--- src/rtl/lsu_mem_ctrl.sv ---
// Load/store initiator between the execute stage and a word-only data memory.
// Byte, halfword and word requests arrive in RV32I funct3 encoding. Only
// aligned word accesses are issued to memory. SB/SH use read-modify-write.
// Load data is sign- or zero-extended. Illegal or misaligned requests
// complete as faults and never write memory.
//
// Ports:
//   clk, rst_n            clock, asynchronous active-low reset
//   req_valid/req_ready   request handshake (ready only in IDLE)
//   req_we, req_funct3    store flag and width code (0 B, 1 H, 2 W, 4 BU, 5 HU)
//   req_addr, req_wdata   byte address and store data
//   resp_valid            single-cycle completion pulse
//   resp_rdata            extended load data (0 for stores and faults)
//   resp_fault            illegal/misaligned flag, qualified by resp_valid
//   mem_we, mem_addr      word write enable and word-aligned address
//   mem_wd, mem_rd        write data and combinational read data
module lsu_mem_ctrl #(
   parameter int unsigned ADDR_W = 32
) (
   input  logic              clk,
   input  logic              rst_n,
   input  logic              req_valid,
   output logic              req_ready,
   input  logic              req_we,
   input  logic [2:0]        req_funct3,
   input  logic [ADDR_W-1:0] req_addr,
   input  logic [31:0]       req_wdata,
   output logic              resp_valid,
   output logic [31:0]       resp_rdata,
   output logic              resp_fault,
   output logic              mem_we,
   output logic [ADDR_W-1:0] mem_addr,
   output logic [31:0]       mem_wd,
   input  logic [31:0]       mem_rd
);

   typedef enum logic [1:0] {IDLE, ACCESS, MERGE_WR, RESP} state_t;

   state_t              state_q, state_d;
   logic                we_q;
   logic [2:0]          f3_q;
   logic [ADDR_W-1:0]   addr_q;
   logic [31:0]         wdata_q;
   logic [31:0]         merge_q;
   logic [31:0]         rdata_q;
   logic                fault_q;

   logic                req_ok;
   logic                legal;
   logic                aligned;
   logic [7:0]          byte_sel;
   logic [15:0]         half_sel;
   logic [31:0]         load_ext;
   logic [31:0]         merge_word;
   logic [ADDR_W-1:0]   word_addr;

   assign resp_rdata = rdata_q;

   // Next state, memory port decode, request checks and lane datapath
   always_comb begin
      state_d    = state_q;
      req_ready  = 1'b0;
      resp_valid = 1'b0;
      resp_fault = 1'b0;
      mem_we     = 1'b0;
      mem_addr   = '0;
      mem_wd     = '0;
      word_addr  = {addr_q[ADDR_W-1:2], 2'b00};

      legal = req_we ? (req_funct3 inside {3'd0, 3'd1, 3'd2})
                     : (req_funct3 inside {3'd0, 3'd1, 3'd2, 3'd4, 3'd5});
      case (req_funct3[1:0])
         2'd1:    aligned = ~req_addr[0];
         2'd2:    aligned = (req_addr[1:0] == 2'b00);
         default: aligned = 1'b1;
      endcase
      req_ok = legal & aligned;

      case (addr_q[1:0])
         2'd0:    byte_sel = mem_rd[7:0];
         2'd1:    byte_sel = mem_rd[15:8];
         2'd2:    byte_sel = mem_rd[23:16];
         default: byte_sel = mem_rd[31:24];
      endcase
      half_sel = addr_q[1] ? mem_rd[31:16] : mem_rd[15:0];

      case (f3_q)
         3'd0:    load_ext = {{24{byte_sel[7]}}, byte_sel};
         3'd1:    load_ext = {{16{half_sel[15]}}, half_sel};
         3'd4:    load_ext = {24'd0, byte_sel};
         3'd5:    load_ext = {16'd0, half_sel};
         default: load_ext = mem_rd;
      endcase

      // Replace the target lane of the fetched word with the store data
      merge_word = mem_rd;
      if (f3_q[1:0] == 2'd0) begin
         case (addr_q[1:0])
            2'd0:    merge_word[7:0]   = wdata_q[7:0];
            2'd1:    merge_word[15:8]  = wdata_q[7:0];
            2'd2:    merge_word[23:16] = wdata_q[7:0];
            default: merge_word[31:24] = wdata_q[7:0];
         endcase
      end else if (addr_q[1]) begin
         merge_word[31:16] = wdata_q[15:0];
      end else begin
         merge_word[15:0]  = wdata_q[15:0];
      end

      case (state_q)
         IDLE: begin
            req_ready = 1'b1;
            if (req_valid) state_d = req_ok ? ACCESS : RESP;
         end
         ACCESS: begin
            mem_addr = word_addr;
            if (we_q && f3_q[1:0] == 2'd2) begin
               mem_we  = 1'b1;
               mem_wd  = wdata_q;
               state_d = RESP;
            end else if (we_q) begin
               state_d = MERGE_WR;
            end else begin
               state_d = RESP;
            end
         end
         MERGE_WR: begin
            mem_addr = word_addr;
            mem_we   = 1'b1;
            mem_wd   = merge_q;
            state_d  = RESP;
         end
         RESP: begin
            resp_valid = 1'b1;
            resp_fault = fault_q;
            state_d    = IDLE;
         end
         default: state_d = IDLE;
      endcase
   end

   // State register and request/result capture
   always_ff @(posedge clk or negedge rst_n) begin
      if (!rst_n) begin
         state_q <= IDLE;
         we_q    <= 1'b0;
         f3_q    <= 3'd0;
         addr_q  <= '0;
         wdata_q <= '0;
         merge_q <= '0;
         rdata_q <= '0;
         fault_q <= 1'b0;
      end else begin
         state_q <= state_d;
         case (state_q)
            IDLE: begin
               if (req_valid) begin
                  we_q    <= req_we;
                  f3_q    <= req_funct3;
                  addr_q  <= req_addr;
                  wdata_q <= req_wdata;
                  fault_q <= ~req_ok;
                  if (!req_ok) rdata_q <= '0;
               end
            end
            ACCESS: begin
               if (!we_q)                      rdata_q <= load_ext;
               else if (f3_q[1:0] == 2'd2)     rdata_q <= '0;
               else                            merge_q <= merge_word;
            end
            MERGE_WR: rdata_q <= '0;
            default: ;
         endcase
      end
   end

endmodule
--- config.mk ---
export PLATFORM = ihp-sg13g2
export DESIGN_NAME = lsu_mem_ctrl
export DESIGN_NICKNAME = d
export VERILOG_FILES = /design/src/rtl/lsu_mem_ctrl.sv
export SDC_FILE = /design/constraint.sdc
export NUM_CORES = 1
export LEC_CHECK = 0
export BUFFER_PORTS_ARGS = -buffer_cell sg13g2_buf_2
export CORE_MARGIN = 22
export CORE_UTILIZATION = 58
export DETAILED_ROUTE_END_ITERATION = 12
export PLACE_DENSITY = 0.89
export SLEW_MARGIN = 20
export SYNTH_ARGS = -nofsm -noshare
export SYNTH_HDL_FRONTEND = slang
export SYNTH_SLANG_ARGS = --single-unit
export TNS_END_PERCENT = 50
--- constraint.sdc ---
create_clock -name clk -period 2.8 [get_ports clk]
set_clock_uncertainty 0.05 [all_clocks]
set_input_delay 0.14 -clock clk [delete_from_list [all_inputs] [get_ports clk]]
set_output_delay 0.14 -clock clk [all_outputs]
set_load 0.02 [all_outputs]
--- ihp-sg13g2_excerpts/config.mk ---
# Excerpt of ihp-sg13g2/config.mk
# A value set with ?= is a default, which the design's own settings replace.
export DONT_USE_CELLS += \
sg13g2_lgcp_1 \
sg13g2_sighold \
sg13g2_slgcp_1 \
sg13g2_dfrbp_2
export IO_PLACER_V ?= Metal2
export IO_PLACER_H ?= Metal3
export MIN_ROUTING_LAYER    ?= Metal2
export MAX_ROUTING_LAYER    ?= Metal5
--- ihp-sg13g2_excerpts/tech.lef ---
# Excerpt of ihp-sg13g2/lef/sg13g2_tech.lef
LAYER Metal1
  TYPE ROUTING ;
  DIRECTION HORIZONTAL ;
  PITCH 0.42 ;
  WIDTH 0.16 ;
END Metal1
LAYER Metal2
  TYPE ROUTING ;
  DIRECTION VERTICAL ;
  PITCH 0.48 ;
  WIDTH 0.20 ;
END Metal2
LAYER Metal3
  TYPE ROUTING ;
  DIRECTION HORIZONTAL ;
  PITCH 0.42 ;
  WIDTH 0.20 ;
END Metal3
LAYER Metal4
  TYPE ROUTING ;
  DIRECTION VERTICAL ;
  PITCH 0.48 ;
  WIDTH 0.20 ;
END Metal4
LAYER Metal5
  TYPE ROUTING ;
  DIRECTION HORIZONTAL ;
  PITCH 0.42 ;
  WIDTH 0.20 ;
END Metal5
# Excerpt of ihp-sg13g2/lef/sg13g2_stdcell.lef
SITE CoreSite
  CLASS CORE ;
  SIZE 0.48 BY 3.78 ;
END CoreSite
--- ihp-sg13g2_excerpts/setRC.tcl ---
# Excerpt of ihp-sg13g2/setRC.tcl
# kohm/um and pF/um, for estimates until the routed wires are extracted.
set_layer_rc -layer Metal2 -resistance 2.53519E-03 -capacitance 1.69121E-04
set_layer_rc -layer Metal3 -resistance 1.54329E-03 -capacitance 1.82832E-04
set_layer_rc -layer Metal4 -resistance 6.31424E-04 -capacitance 1.66454E-04
set_layer_rc -layer Metal5 -resistance 6.84051E-04 -capacitance 8.57431E-05
set_wire_rc -signal -resistance 2.07259E-03 -capacitance 1.73072E-04
set_wire_rc -clock -resistance 2.48603E-03 -capacitance 1.44812E-04
--- ihp-sg13g2_excerpts/cells.lib ---
/* Parts of the Liberty data used for synthesis and timing (excerpt, values as in the source). It
   holds, for a selection of cell families, the type with the most total area after synthesis of the
   first run. It also covers part of the worst setup path after synthesis of the first run. Delay
   tables are given for some arcs of that path. Other cells, attributes and tables are omitted. */
/* ihp-sg13g2/lib/sg13g2_stdcell_typ_1p20V_25C.lib */
library (sg13g2_stdcell_typ_1p20V_25C) {
  delay_model : table_lookup;
  capacitive_load_unit (1,pf);
  leakage_power_unit : "1pW";
  time_unit : "1ns";
  voltage_unit : "1V";
  nom_temperature : 25;
  nom_voltage : 1.2;
  operating_conditions (sg13g2_stdcell_typ_1p20V_25C) {
    process : 1;
    temperature : 25;
    voltage : 1.2;
  }
  lu_table_template (TIMING_DELAY_7x7ds1) {
    variable_1 : input_net_transition;
    variable_2 : total_output_net_capacitance;
  }
  cell (sg13g2_a22oi_1) {
    area : 10.8486;
    cell_leakage_power : 138.865;
    pin (Y) {
      direction : "output";
      function : "!((A1*A2)+(B1*B2))";
    }
    pin (A1) {
      direction : "input";
      capacitance : 0.00310361;
    }
    pin (A2) {
      direction : "input";
      capacitance : 0.00309569;
    }
    pin (B1) {
      direction : "input";
      capacitance : 0.00303787;
    }
    pin (B2) {
      direction : "input";
      capacitance : 0.00301539;
    }
  }
  cell (sg13g2_buf_2) {
    area : 9.072;
    pin (X) {
      direction : "output";
      function : "A";
      timing () {
        related_pin : "A";
        timing_sense : positive_unate;
        timing_type : combinational;
        cell_fall (TIMING_DELAY_7x7ds1) {
          index_1 ("0.0186, 0.0966, 0.174, 0.3294, 0.6408, 1.263, 2.5074");
          index_2 ("0.001, 0.0468, 0.078, 0.1296, 0.216, 0.36, 0.6");
          values ( \
            "0.0610477, 0.122568, 0.157706, 0.215185, 0.311077, 0.470558, 0.736255", \
            "0.0973287, 0.160149, 0.195372, 0.252816, 0.348678, 0.508213, 0.773823", \
            "0.121182, 0.185907, 0.221283, 0.278717, 0.374545, 0.533945, 0.799671", \
            "0.154834, 0.224317, 0.259635, 0.317004, 0.4127, 0.572011, 0.837483", \
            "0.200369, 0.278554, 0.314848, 0.371552, 0.466412, 0.625818, 0.890958", \
            "0.25536, 0.348347, 0.386094, 0.442896, 0.537948, 0.696205, 0.961124", \
            "0.323575, 0.436744, 0.478766, 0.539276, 0.635419, 0.794093, 1.05872" \
          );
        }
      }
    }
    pin (A) {
      direction : "input";
      capacitance : 0.00261926;
    }
  }
  cell (sg13g2_dfrbpq_1) {
    area : 48.9888;
    cell_leakage_power : 510.516;
    pin (Q) {
      direction : "output";
      function : "IQ";
      timing () {
        related_pin : "CLK";
        timing_sense : non_unate;
        timing_type : rising_edge;
        cell_fall (TIMING_DELAY_7x7ds1) {
          index_1 ("0.0186, 0.0966, 0.174, 0.3294, 0.6408, 1.263, 2.5074");
          index_2 ("0.001, 0.0234, 0.039, 0.0648, 0.108, 0.18, 0.3");
          values ( \
            "0.154285, 0.209118, 0.243731, 0.300859, 0.396453, 0.555453, 0.820278", \
            "0.191894, 0.246853, 0.281603, 0.338701, 0.434144, 0.593605, 0.857955", \
            "0.217177, 0.272107, 0.306819, 0.363899, 0.459339, 0.618299, 0.883161", \
            "0.253708, 0.308658, 0.343414, 0.400468, 0.495945, 0.654813, 0.919667", \
            "0.304544, 0.359502, 0.394272, 0.451322, 0.546755, 0.705678, 0.97054", \
            "0.373717, 0.428682, 0.463415, 0.520528, 0.615938, 0.774976, 1.03977", \
            "0.460282, 0.51517, 0.549932, 0.607023, 0.702482, 0.861511, 1.12629" \
          );
        }
      }
    }
    pin (CLK) {
      direction : "input";
      capacitance : 0.00276968;
    }
    pin (D) {
      direction : "input";
      capacitance : 0.00141962;
    }
    pin (RESET_B) {
      direction : "input";
      capacitance : 0.00508666;
    }
    ff (IQ,IQN) {
      clear : "RESET_B'";
      clocked_on : "CLK";
      next_state : "D";
    }
  }
  cell (sg13g2_mux2_1) {
    area : 18.144;
    cell_leakage_power : 246.339;
    pin (X) {
      direction : "output";
      function : "(!S*A0)+(S*A1)";
    }
    pin (A0) {
      direction : "input";
      capacitance : 0.00278055;
    }
    pin (A1) {
      direction : "input";
      capacitance : 0.00288461;
    }
    pin (S) {
      direction : "input";
      capacitance : 0.00505031;
    }
  }
  cell (sg13g2_nand2_1) {
    area : 7.2576;
    pin (Y) {
      direction : "output";
      function : "!(A*B)";
      timing () {
        related_pin : "B";
        timing_sense : negative_unate;
        timing_type : combinational;
        cell_fall (TIMING_DELAY_7x7ds1) {
          index_1 ("0.0186, 0.0966, 0.174, 0.3294, 0.6408, 1.263, 2.5074");
          index_2 ("0.001, 0.0234, 0.039, 0.0648, 0.108, 0.18, 0.3");
          values ( \
            "0.0350609, 0.128175, 0.191859, 0.297118, 0.473446, 0.766725, 1.25585", \
            "0.0596944, 0.16506, 0.229528, 0.335047, 0.5114, 0.805367, 1.2942", \
            "0.0739712, 0.196359, 0.264002, 0.370969, 0.547623, 0.84148, 1.33094", \
            "0.0923331, 0.247586, 0.323694, 0.43819, 0.618674, 0.913244, 1.40263", \
            "0.116725, 0.327295, 0.421046, 0.55329, 0.750662, 1.05624, 1.54838", \
            "0.151386, 0.445147, 0.56843, 0.735453, 0.970356, 1.31214, 1.83084", \
            "0.202186, 0.606791, 0.781096, 1.00635, 1.30755, 1.72415, 2.31785" \
          );
        }
      }
    }
    pin (A) {
      direction : "input";
      capacitance : 0.00288593;
    }
    pin (B) {
      direction : "input";
      capacitance : 0.00297812;
    }
  }
  cell (sg13g2_o21ai_1) {
    area : 9.072;
    cell_leakage_power : 126.64;
    pin (Y) {
      direction : "output";
      function : "!((A1+A2)*B1)";
    }
    pin (A1) {
      direction : "input";
      capacitance : 0.00337155;
    }
    pin (A2) {
      direction : "input";
      capacitance : 0.0033406;
    }
    pin (B1) {
      direction : "input";
      capacitance : 0.00320963;
    }
  }
}
**Use of the excerpt's cells after synthesis of the first run**

Instances and area:

| cell | number | total area (µm²) |
|---|---|---|
| dfrbpq_1 | 135 | 6613.5 |
| mux2_1 | 108 | 1959.6 |
| a22oi_1 | 50 | 542.4 |
| o21ai_1 | 56 | 508.0 |
| buf_2 | 30 | 272.2 |
| nand2_1 | 16 | 116.1 |
| types not in the excerpt (26) | 275 | 2806.9 |
| all cells | 670 | 12818.7 |

**Worst setup path after synthesis of the first run, arc by arc**

Ideal clock, no wire load.

- Kind: reg2reg
- Launch clock arrival: 0.0000 ns

Arc by arc:

| cell | arc | edges | input slew (ns) | fanout | load capacitance (pF) | cell delay (ns) |
|---|---|---|---|---|---|---|
| dfrbpq_1 | CLK -> Q | rise -> fall | 0.0000 | 1 | 0.0084 | 0.1635 |
| buf_8 | A -> X | fall -> fall | 0.0358 | 7 | 0.0189 | 0.0775 |
| nor2_1 | B -> Y | fall -> rise | 0.0233 | 3 | 0.0261 | 0.1855 |
| nand2_1 | B -> Y | rise -> fall | 0.2289 | 1 | 0.0026 | 0.0899 |
| buf_2 | A -> X | fall -> fall | 0.0530 | 7 | 0.0229 | 0.1067 |
| buf_2 | A -> X | fall -> fall | 0.0482 | 10 | 0.0500 | 0.1405 |
| mux2_1 | S -> X | fall -> rise | 0.0870 | 1 | 0.0014 | 0.1460 |

- Arrival time: 0.9096 ns
- Required time: 2.6318 ns
- Slack: 1.7222 ns

==> results by group, run 1 <==
Detailed routing
  – First-pass iteration count of the detailed router: 5
  – Metal4 wire length: 2771 um
  – WL Metal2: ~18,000 um
  – ANT nets after route: 0
  – Vias: 6,955
  – Final WL: approximately 36,000 um
  – Max layer used: Metal5
  – Routed length on Metal3: ~15,000 um
  – Vias/cell: roughly 6.8
  – DR iter-0 viols: 678
  – Avg WL per Cell: roughly 35 um
  – DRC viols: 0

Clock tree
  – Clock sinks: 135
  – CTS clk-pin slew, worst paths: ~0.03 ns
  – Post-CTS sizing: 0
  – Root buffer cell: buf_8
  – Setup repair bufs after CTS: 0
  – CTS tree: done
  – TritonCTS Buffers: 49
  – H-tree Lvls: 5
  – Clock latency on the worst-skew pair: 0.36 ns
  – CTS max path bufs: 3

Place
  – Buffers on Ports: 200
  – Detail Placement HPWL: 24,710 um
  – Dpl cells: ~900
  – Gpl congestion: 0.5723

Setup path
  – Arr. time, crit path: 1.86 ns
  – Crit path max fanout: 7
  – Critical Path RT: around 2.6 ns
  – Critical path class: flip-flop to output port
  – CP Capture Type: output port
  – Crit path launch type: flip-flop

Final layout
  – # diodes: 0
  – Layout cell share with drive strength beyond 1: approximately a quarter
  – Register area: ~0.0066 mm^2
  – Area occupied by multi-input gates: roughly 0.0052 mm^2
  – Final std cells w/o fill: about 1,000
  – Number of fillers in the final layout: 750
  – # nets final: 1,128
  – Layout Area Growth over Synthesis: 35.42%

Synth
  – Post-Synthesis Cells: 670
  – Top cell type by total area after synthesis: dfrbpq_1
  – Post-Syn Area: 0.01282 mm^2
  – Most frequent cell after synthesis: dfrbpq_1
  – Distinct cells, synth: 32
  – Post-synth top cells: dfrbpq_1 (135), mux2_1 (108), o21ai_1 (56)
  – Yosys warnings: 1
  – Mean Syn Cell Area: 19.14 um^2
  – Area share of the largest cell type after synthesis: approximately half
  – Top cells by area, synth: dfrbpq_1 (52%), mux2_1 (15%), a22oi_1 (4.2%)
  – Top_reg_cell synth: dfrbpq_1
  – Sequential area share after synthesis: 51.59%
  – Yosys reg bits: 135

Floorplanning
  – IO Pins: 203
  – Starting Density: 58.63%
  – Die W: roughly 190 um
  – Tap cells: 0
  – Die area: 0.03712 mm^2
  – Cell row count: 39
  – CORE AREA: 0.02187 mm^2
  – Die Y-Extent: 192.7 um

Timing
  – Headroom to the max-slew limit: 77.76%
  – Worst slew pin tran: 0.5575 ns
  – Final cycle utilization of the critical path: between 70% and 80%
  – Max-fanout violation count: 1
  – Max Clk Rate: about 490 MHz
  – Post-Route Setup TNS: 0 ns
  – Final min period: 2.049 ns
  – Slew Limit Fails: 0
  – RSZ-0062 raised after global routing: no
  – Final hold vios: 0
  – Final count of negative-setup-slack endpoints: 0

Pwr
  – Final Power: 10.30 mW
  – PD cells: approximately 590 mW/mm^2
  – Lkg Pwr: 466.3 nW
  – Max VDD drop: about 7.4 mV

Global route
  – Global route overflow: 0
  – Gr usage total: 12.70%
  – Largest net degree at the start of global routing: 17
  – First-pass GRT wire length: 52,500 um
  – Number of global-route vias before repair: about 6,900
  – Initial antenna violation count: 0

Min path
  – Worst Hold Class: primary input to flip-flop

Run status
  – Status: finished, violations left
  – Failing checks: max-fanout violations

Run
  – Max_cap viols: 0
-- worst paths after layout --
check / from / to / slack, ns / cells past startpoint
max: state_q[0]$_DFFE_PN0P_ / mem_wd[4] / 0.75 / 8
min: mem_rd[2] / resp_rdata[2]$_DFFE_PN0P_ / 0.01 / 3
max in group asynchronous: rst_n / resp_rdata[8]$_DFFE_PN0P_ / 1.54 / 6
min reg2reg: merge_q[12]$_DFFE_PN0P_ / merge_q[12]$_DFFE_PN0P_ / 0.24 / 2
max reg2reg: state_q[0]$_DFFE_PN0P_ / merge_q[2]$_DFFE_PN0P_ / 1.10 / 6
min in group asynchronous: rst_n / addr_q[3]$_DFFE_PN0P_ / 0.31 / 2
-- critical path: stages (launching register included) --
cell	delay, ns
dfrbpq_1	0.24
nor2b_2	0.20
and3_1	0.26
buf_1	0.19
buf_1	0.17
buf_1	0.16
a22oi_1	0.12
inv_1	0.05
buf_2	0.10
-- flip-flops by register name, summed over array words and instances (netlist names) --
register / flops
f3_q: 3
wdata_q: 32
fault_q: 1
merge_q: 32
state_q: 2
resp_rdata: 32
we_q: 1
addr_q: 32
-- timing repair --
item                                   CTS  global route
hold buffers                            77             1
setup endpoints to repair                0             0
endpoints found under the hold margin   77             1
-- report_power, final --
group	switching, mW	internal (mW)
clock	0.745	1.70
sequential	0.438	3.92
combinational	1.93	1.57
total	3.11	7.19
-- cells in the final DEF, fill, tap and decap left out, types with 16 or more instances in the layout --
master / count
a21oi_1: 29
a221oi_1: 17
a22oi_1: 50
and2_1: 50
buf_1: 92
buf_16: 16
buf_2: 201
buf_8: 33
dfrbpq_1: 135
dlygate4sd3_1: 78
inv_1: 48
mux2_1: 108
nand2_1: 16
nand4_1: 21
o21ai_1: 56
-- cell type report --
cell class	instances	area share [%]
inverters	41	1.285
clock inverters	7	0.2195
flip-flops and latches	135	38.09
multi-input cells	425	29.97
clock buffers	49	8.663
repair buffers	371	21.68
tie cells	2	0.08360
-- routing by layer --
| metal | GRT usage, % | up-vias |
|---|---|---|
| Metal5 | 0 | - |
| Metal1 | - | 3217 |
| Metal4 | 1.148 | 14 |
| Metal2 | 33.61 | 3327 |
| Metal3 | 18.02 | 397 |
-- cell families (layout without fill, tap and decap cells) --
group | count (synthesis) | in the layout | synth area share [%]
AOI/OAI and AO/OA | 165 | 165 | 13.46
and+or+nand+nor | 151 | 151 | 11.54
DFF | 135 | 135 | 51.59
muxes | 109 | 109 | 15.58
buffers and inverters | 109 | 468 | 7.771
other | 1 | 2 | 0.05662
-- stage by stage --
| step | utilization [%] | worst slack, ns | hold slack, ns | cell area (um^2) |
|---|---|---|---|---|
| 4_1_cts | 79.33 | 0.8251 | 0.00001915 | 17350 |
| 2_1_floorplan | - | 1.722 | 0.1870 | 12830 |
| 3_5_place_dp | 66.53 | 1.207 | 0.2314 | 14550 |
| 6_report | 79.40 | 0.7510 | 0.01472 | 17360 |
| 5_1_grt | 79.40 | 0.5955 | 0.002169 | 17360 |
| 3_3_place_gp | 66.53 | 1.262 | 0.2248 | 14550 |
No activity file was read; power rests on OpenSTA's default activity.
==> run 2, diff against run 1 <==
--- a/config.mk
+++ b/config.mk
@@ -5,11 +5,12 @@
 export SDC_FILE = /design/constraint.sdc
 export NUM_CORES = 1
 export LEC_CHECK = 0
+export ABC_AREA = 1
 export BUFFER_PORTS_ARGS = -buffer_cell sg13g2_buf_2
 export CORE_MARGIN = 22
-export CORE_UTILIZATION = 58
+export CORE_UTILIZATION = 49
 export DETAILED_ROUTE_END_ITERATION = 12
-export PLACE_DENSITY = 0.89
+export PLACE_DENSITY = 0.8
 export SLEW_MARGIN = 20
 export SYNTH_ARGS = -nofsm -noshare
 export SYNTH_HDL_FRONTEND = slang
==> constraint.sdc (replaced) <==
create_clock -name clk -period 1.7 [get_ports clk]
set_clock_uncertainty 0.05 [all_clocks]
set_input_delay 0.085 -clock clk [delete_from_list [all_inputs] [get_ports clk]]
set_output_delay 0.085 -clock clk [all_outputs]
set_load 0.02 [all_outputs]
==> run 2 against run 1 <==
  * The run still ends with max-fanout violations unresolved
  * Clock power rose by 63%
  * Register-to-register slack lost 0.96 ns
  * Final cell count up 20%
  * First-iteration DRC count shrank 42%
  * Cell area grew 3.8%
  * Clock-buffer cell count did not move
  * Critical endpoint is now mem_addr[24]
  * Largest cell class unchanged
==> results by group, run 2 <==
Timing
  – Max-fanout violation count: 1
  – Max Clk Rate: 602.9 MHz
  – Final hold vios: 0
  – Final min period: 1.659 ns
  – Headroom to the max-slew limit: a little under nine tenths
  – Slew Limit Fails: 0
  – Worst slew pin tran: 0.3672 ns
  – Post-Route Setup TNS: 0 ns
  – Final count of negative-setup-slack endpoints: 0
  – Hold slack: 0.2063 ns
  – Slack of the critical path: 0.04139 ns
  – Final cycle utilization of the critical path: between 90% and 100%

Setup path
  – RR Startpoint: state_q[0]$_DFFE_PN0P_
  – Buf+Inv Stages, Crit Path: 4
  – Crit path max fanout: 8
  – CP Cell Sequence: inv_1 -> nor2_2 -> nor2_2 -> buf_1 -> buf_1 -> nor2b_1 -> buf_2
  – CP Capture Type: output port
  – Cell family with most CP delay: buffers and inverters
  – CP startpoint: state_q[1]$_DFFE_PN0P_
  – Crit path launch type: flip-flop
  – Critical path class: flip-flop to output port
  – Slowest cell on crit path: dfrbpq_1
  – Critical Path RT: between 1.5 and 2 ns
  – Arr. time, crit path: ~1.5 ns
  – Worst path max stage delay: 0.24 ns

Clock tree
  – Clock sinks: around 140
  – TritonCTS Buffers: 49
  – CTS tree: done
  – H-tree Lvls: 5
  – Clock latency on the worst-skew pair: 0.38 ns
  – CTS clk-pin slew, worst paths: 0.02 ns
  – CTS max path bufs: 3
  – Root buffer cell: buf_8

Synth
  – Most frequent cell after synthesis: nand2_1
  – Post-synth top cells: nand2_1 (184), dfrbpq_1 (135), a21oi_1 (83)
  – Top_reg_cell synth: dfrbpq_1
  – Distinct cells, synth: 25
  – Top cell type by total area after synthesis: dfrbpq_1
  – Mean Syn Cell Area: 15.51 um^2
  – Yosys reg bits: 135
  – Post-Syn Area: 0.01267 mm^2
  – Top cells by area, synth: dfrbpq_1 (52%), nand2_1 (11%), a21oi_1 (5.9%)
  – Area share of the largest cell type after synthesis: 52.21%
  – Post-Synthesis Cells: between 800 and 900
  – Sequential area share after synthesis: 52.21%
  – Yosys warnings: 1

Pwr
  – PD cells: 892.3 mW/mm^2
  – Max VDD drop: 29.99 mV
  – Final Power: 16.09 mW
  – Lkg Pwr: approximately 640 nW

Place
  – Detail Placement HPWL: 25,600 um
  – Buffers on Ports: 200
  – Dpl ws: 0.2775 ns
  – Gpl congestion: 0.6174

Floorplanning
  – Die area: 0.04194 mm^2
  – CORE AREA: around 0.025 mm^2
  – Die Y-Extent: 204.8 um
  – Starting Density: around 50%
  – IO Pins: 203
  – Die W: 204.8 um
  – Cell row count: 42
  – Tap cells: 0

Final layout
  – Layout Area Growth over Synthesis: 42.31%
  – Layout cell share with drive strength beyond 1: 22.95%
  – # nets final: 1,331
  – Most frequent cells in the layout: buf_2 (208), nand2_1 (184), dfrbpq_1 (134), dlygate4sd3_1 (103), buf_1 (97)
  – Commonest non-fill, non-tap cell in the layout: buf_2
  – # diodes: 0

Global route
  – Initial antenna violation count: 0
  – Number of global-route vias before repair: approximately 7,400
  – Global route overflow: 0
  – Gr usage total: 11.29%
  – Largest net degree at the start of global routing: 17
  – First-pass GRT wire length: 53,220 um

Detailed routing
  – DR iter-0 viols: slightly below 400
  – Vias/cell: between 5 and 6
  – Final WL: 35,700 um
  – Vias: approximately 7,400
  – Metal4 wire length: 2182 um
  – WL Metal2: 17,870 um
  – ANT nets after route: 0
  – First-pass iteration count of the detailed router: 4
  – Routed length on Metal3: 15,620 um
  – Avg WL per Cell: slightly below 30 um
  – DRC viols: 0

Run status
  – Failing checks: max-fanout violations
  – Status: finished, violations left

Run
  – Max_cap viols: 0

Min path
  – Hold path start: req_wdata[24]
  – Worst Hold Class: primary input to flip-flop
## run 2: cell count changes in the layout (fill, tap and decap cells not counted), sizes merged, moves of 22 or more
cell	change
nand2	+174
mux2	-70
a21oi	+54
nor2	+53
and2	-48
inv	+33
a22oi	-31
dlygate4sd3	+25
nand3	+22
## run 2: worst paths after layout
check | endpoint | slack [ns] | cells past startpoint
worst max-delay path | mem_addr[24] | 0.04 | 7
worst min-delay path | wdata_q[24]$_DFFE_PN0P_ | 0.21 | 4
worst max register to register | resp_rdata[5]$_DFFE_PN0P_ | 0.14 | 6
worst min register to register | resp_rdata[10]$_DFFE_PN0P_ | 0.24 | 2
max in group asynchronous | wdata_q[20]$_DFFE_PN0P_ | 0.73 | 5
min in group asynchronous | addr_q[29]$_DFFE_PN0P_ | 0.25 | 2
## run 2: per-stage QoR
stage	instance area [um^2]	utilization, %	instances
2_1_floorplan	12680	-	818
5_1_grt	18030	70.83	1233
4_1_cts	17950	70.53	1225
6_report	18030	70.83	1233
3_3_place_gp	14720	57.84	1066
3_5_place_dp	14720	57.84	1066
## run 2: routing by layer
metal   track usage [%]  share of wire, %  vias to the layer above
Metal1                -                 -                     3625
Metal5                0             0.078                        -
Metal4            1.135               6.1                        4
Metal3            17.36                44                      303
Metal2            27.94                50                     3434
## run 2: cell type report
cell class,count,area [um^2]
clock buffer,49,1504
sequential,135,6615
clock inverter,7,38.10
fill,1094,7425
timing repair buffer,411,4326
tie,2,14.52
inverter,74,417.3
multi-input combinational,555,5113
## run 2: repair_timing
| action | in CTS | in global routing |
|---|---|---|
| hold endpoints to repair | 125 | 0 |
| resized for setup | 2 | 6 |
| endpoints found under the setup margin | 27 | 24 |
| setup buffers | 0 | 8 |
| pin swaps | 0 | 2 |
| hold buffers | 103 | 0 |
## run 2: logic make-up (layout without fill, tap and decap cells)
family	after synthesis	in the layout	synth area share, %
AOI/OAI and AO/OA	191	191	14.66
and+or+nand+nor	326	326	20.17
other	1	2	0.05729
DFF	135	135	52.21
buffers and inverters	126	541	7.462
muxes	38	38	5.443
## run 2: power breakdown
part / internal, mW / switching, mW
logic: 2.09 / 3.23
registers: 6.23 / 0.564
clock network: 2.80 / 1.17
total: 11.1 / 4.97
## run 2: tightest hold or removal path, delay by kind of cell
family | cells | cell delay (ns)
buf+inv | 2 | 0.41
compound gates | 1 | 0.03
simple gates | 1 | 0.03
==> run 3, diff against run 2 <==
--- a/config.mk
+++ b/config.mk
@@ -5,7 +5,6 @@
 export SDC_FILE = /design/constraint.sdc
 export NUM_CORES = 1
 export LEC_CHECK = 0
-export ABC_AREA = 1
 export BUFFER_PORTS_ARGS = -buffer_cell sg13g2_buf_2
 export CORE_MARGIN = 22
 export CORE_UTILIZATION = 49
==> run 3 against run 2 <==
  * The run still ends with max-fanout violations unresolved
  * Wire length increased by 1.3%
  * Cell area is 0.25% lower
  * Final cell count decreased by 13%
  * Worst setup slack improved by 0.017 ns
  * Non-clock buffer count grew 4
  * Critical endpoint is now resp_rdata[1]$_DFFE_PN0P_
  * Combinational power grew 10%
  * Global-route usage decreased by 0.18 points
  * Via count decreased by 6.6%
  * Clock power grew 1%
  * Critical path type is now flip-flop to flip-flop
  * Clock-buffer cell count did not move
  * Core utilization is 0.60 points lower
==> results by group, run 3 (same netlist as run 1, synthesis figures left out) <==
Clock tree
  – TritonCTS Buffers: 49
  – CTS clk-pin slew, worst paths: around 0.030 ns
  – Root buffer cell: buf_8
  – Clock latency on the worst-skew pair: 0.37 ns
  – CTS max path bufs: 3
  – H-tree Lvls: 5
  – Clock sinks: 135
  – CTS tree: done

Timing
  – Final count of negative-setup-slack endpoints: 0
  – Final cycle utilization of the critical path: 96.58%
  – Final min period: ~1.6 ns
  – Headroom to the max-slew limit: a little under nine tenths
  – Max-fanout violation count: 1
  – Worst slew pin tran: 0.3550 ns
  – Max Clk Rate: 609.1 MHz
  – Slew Limit Fails: 0
  – Hold slack: 0.2174 ns
  – Slack of the critical path: 0.05810 ns
  – RSZ-0062 raised after global routing: yes
  – Final hold vios: 0

Run
  – Max_cap viols: 0

Floorplanning
  – IO Pins: 203
  – Die area: roughly 0.042 mm^2
  – Die W: 205.8 um
  – CORE AREA: 0.02560 mm^2
  – Die Y-Extent: just over 200 um
  – Starting Density: between 50% and 60%
  – Tap cells: 0
  – Cell row count: 42

Final layout
  – Number of fillers in the final layout: about 1,100
  – # nets final: 1,172
  – Most frequent cells in the layout: buf_2 (211), dfrbpq_1 (133), mux2_1 (108), dlygate4sd3_1 (103), buf_1 (98)
  – # diodes: 0
  – Commonest non-fill, non-tap cell in the layout: buf_2
  – Layout cell share with drive strength beyond 1: 25.61%
  – Layout Area Growth over Synthesis: 40.26%

Detailed routing
  – Final WL: 36,150 um
  – First-pass iteration count of the detailed router: 4
  – Vias: slightly below 7,000
  – ANT nets after route: 0
  – Avg WL per Cell: approximately 34 um
  – DR iter-0 viols: 580
  – Vias/cell: 6.408
  – DRC viols: 0

Global route
  – Number of global-route vias before repair: 6,801
  – Largest net degree at the start of global routing: 17
  – Initial antenna violation count: 0
  – First-pass GRT wire length: 52,150 um
  – Global route overflow: 0
  – Gr usage total: 11.11%

Setup path
  – Crit path launch type: flip-flop
  – Arr. time, crit path: around 1.8 ns
  – Critical Path RT: 1.89 ns
  – Slowest cell on crit path: dlygate4sd3_1
  – Crit path max fanout: 8
  – Critical path class: flip-flop to flip-flop
  – CP Capture Type: flip-flop
  – CP Cell Sequence: buf_2 -> nor2b_1 -> nor2b_2 -> a221oi_1 -> dlygate4sd3_1 -> o21ai_1
  – Worst path max stage delay: 0.43 ns

Place
  – Buffers on Ports: 200
  – Gpl congestion: approximately 0.55
  – Dpl ws: 0.3064 ns
  – Detail Placement HPWL: 25,150 um

Pwr
  – PD cells: between 900 and 1000 mW/mm^2
  – Max VDD drop: 10.45 mV
  – Lkg Pwr: ~660 nW

Min path
  – Worst Hold Class: primary input to flip-flop

Run status
  – Status: finished, violations left
  – Failing checks: max-fanout violations
run 3: cell type report:
| type | count | area, um^2 | share of cell area, % |
|---|---|---|---|
| timing repair buffer | 415 | 4369 | 24.30 |
| tie | 2 | 14.52 | 0.08072 |
| inverter | 41 | 223.2 | 1.241 |
| multi-input combinational | 425 | 5216 | 29.01 |
| sequential | 135 | 6617 | 36.80 |
| clock inverter | 7 | 38.10 | 0.2119 |
| clock buffer | 49 | 1504 | 8.364 |
run 3: final timing paths:
kind	from	to	slack, ns	depth (start not counted)
min	req_wdata[5]	wdata_q[5]$_DFFE_PN0P_	0.22	3
min in group asynchronous	rst_n	resp_rdata[28]$_DFFE_PN0P_	0.31	2
max	addr_q[1]$_DFFE_PN0P_	resp_rdata[1]$_DFFE_PN0P_	0.06	6
max reg2reg	addr_q[1]$_DFFE_PN0P_	resp_rdata[1]$_DFFE_PN0P_	0.06	6
max in group asynchronous	rst_n	wdata_q[17]$_DFFE_PN0P_	0.73	5
min reg2reg	merge_q[31]$_DFFE_PN0P_	merge_q[31]$_DFFE_PN0P_	0.24	2
run 3: timing repair:
item	in CTS	in global routing
gates resized for setup	1	10
hold buffers	103	0
setup endpoints to repair	5	45
endpoints found under the hold margin	124	0
pin swaps	1	2
setup buffers	5	5
run 3: metrics by stage:
stage               total power [mW]  setup TNS, ns  cell area [um^2]  std cells  utilization [%]
global route                   17.78       -0.05313             17980       1074            70.23
detailed placement             12.64              0             14650        905            57.20
finish                         17.06              0             17980       1074            70.23
CTS                            16.84              0             17910       1069            69.93
global placement               12.53              0             14650        905            57.20
floorplan                      10.89              0             12830        671                -
run 3: routing by layer:
metal | GRT usage (%) | wire (um) | vias up | share of wire, %
Metal1 | - | - | 3313 | -
Metal2 | 29.13 | 19020 | 3236 | 53
Metal3 | 15.73 | 14630 | 325 | 40
Metal4 | 1.260 | 2484 | 8 | 6.9
Metal5 | 0 | 19 | - | 0.053
run 3: report_power, final:
group | internal [mW] | switching, mW
clock | 2.80 | 1.21
sequential | 6.46 | 0.729
combinational | 2.70 | 3.17
total | 12.0 | 5.11
run 3: worst max-delay path, delay by kind of cell, from the launching register on:
kind	cells	cell delay, ns
simple gates	2	0.43
buf+inv	2	0.59
flops	1	0.24
compound gates	2	0.20
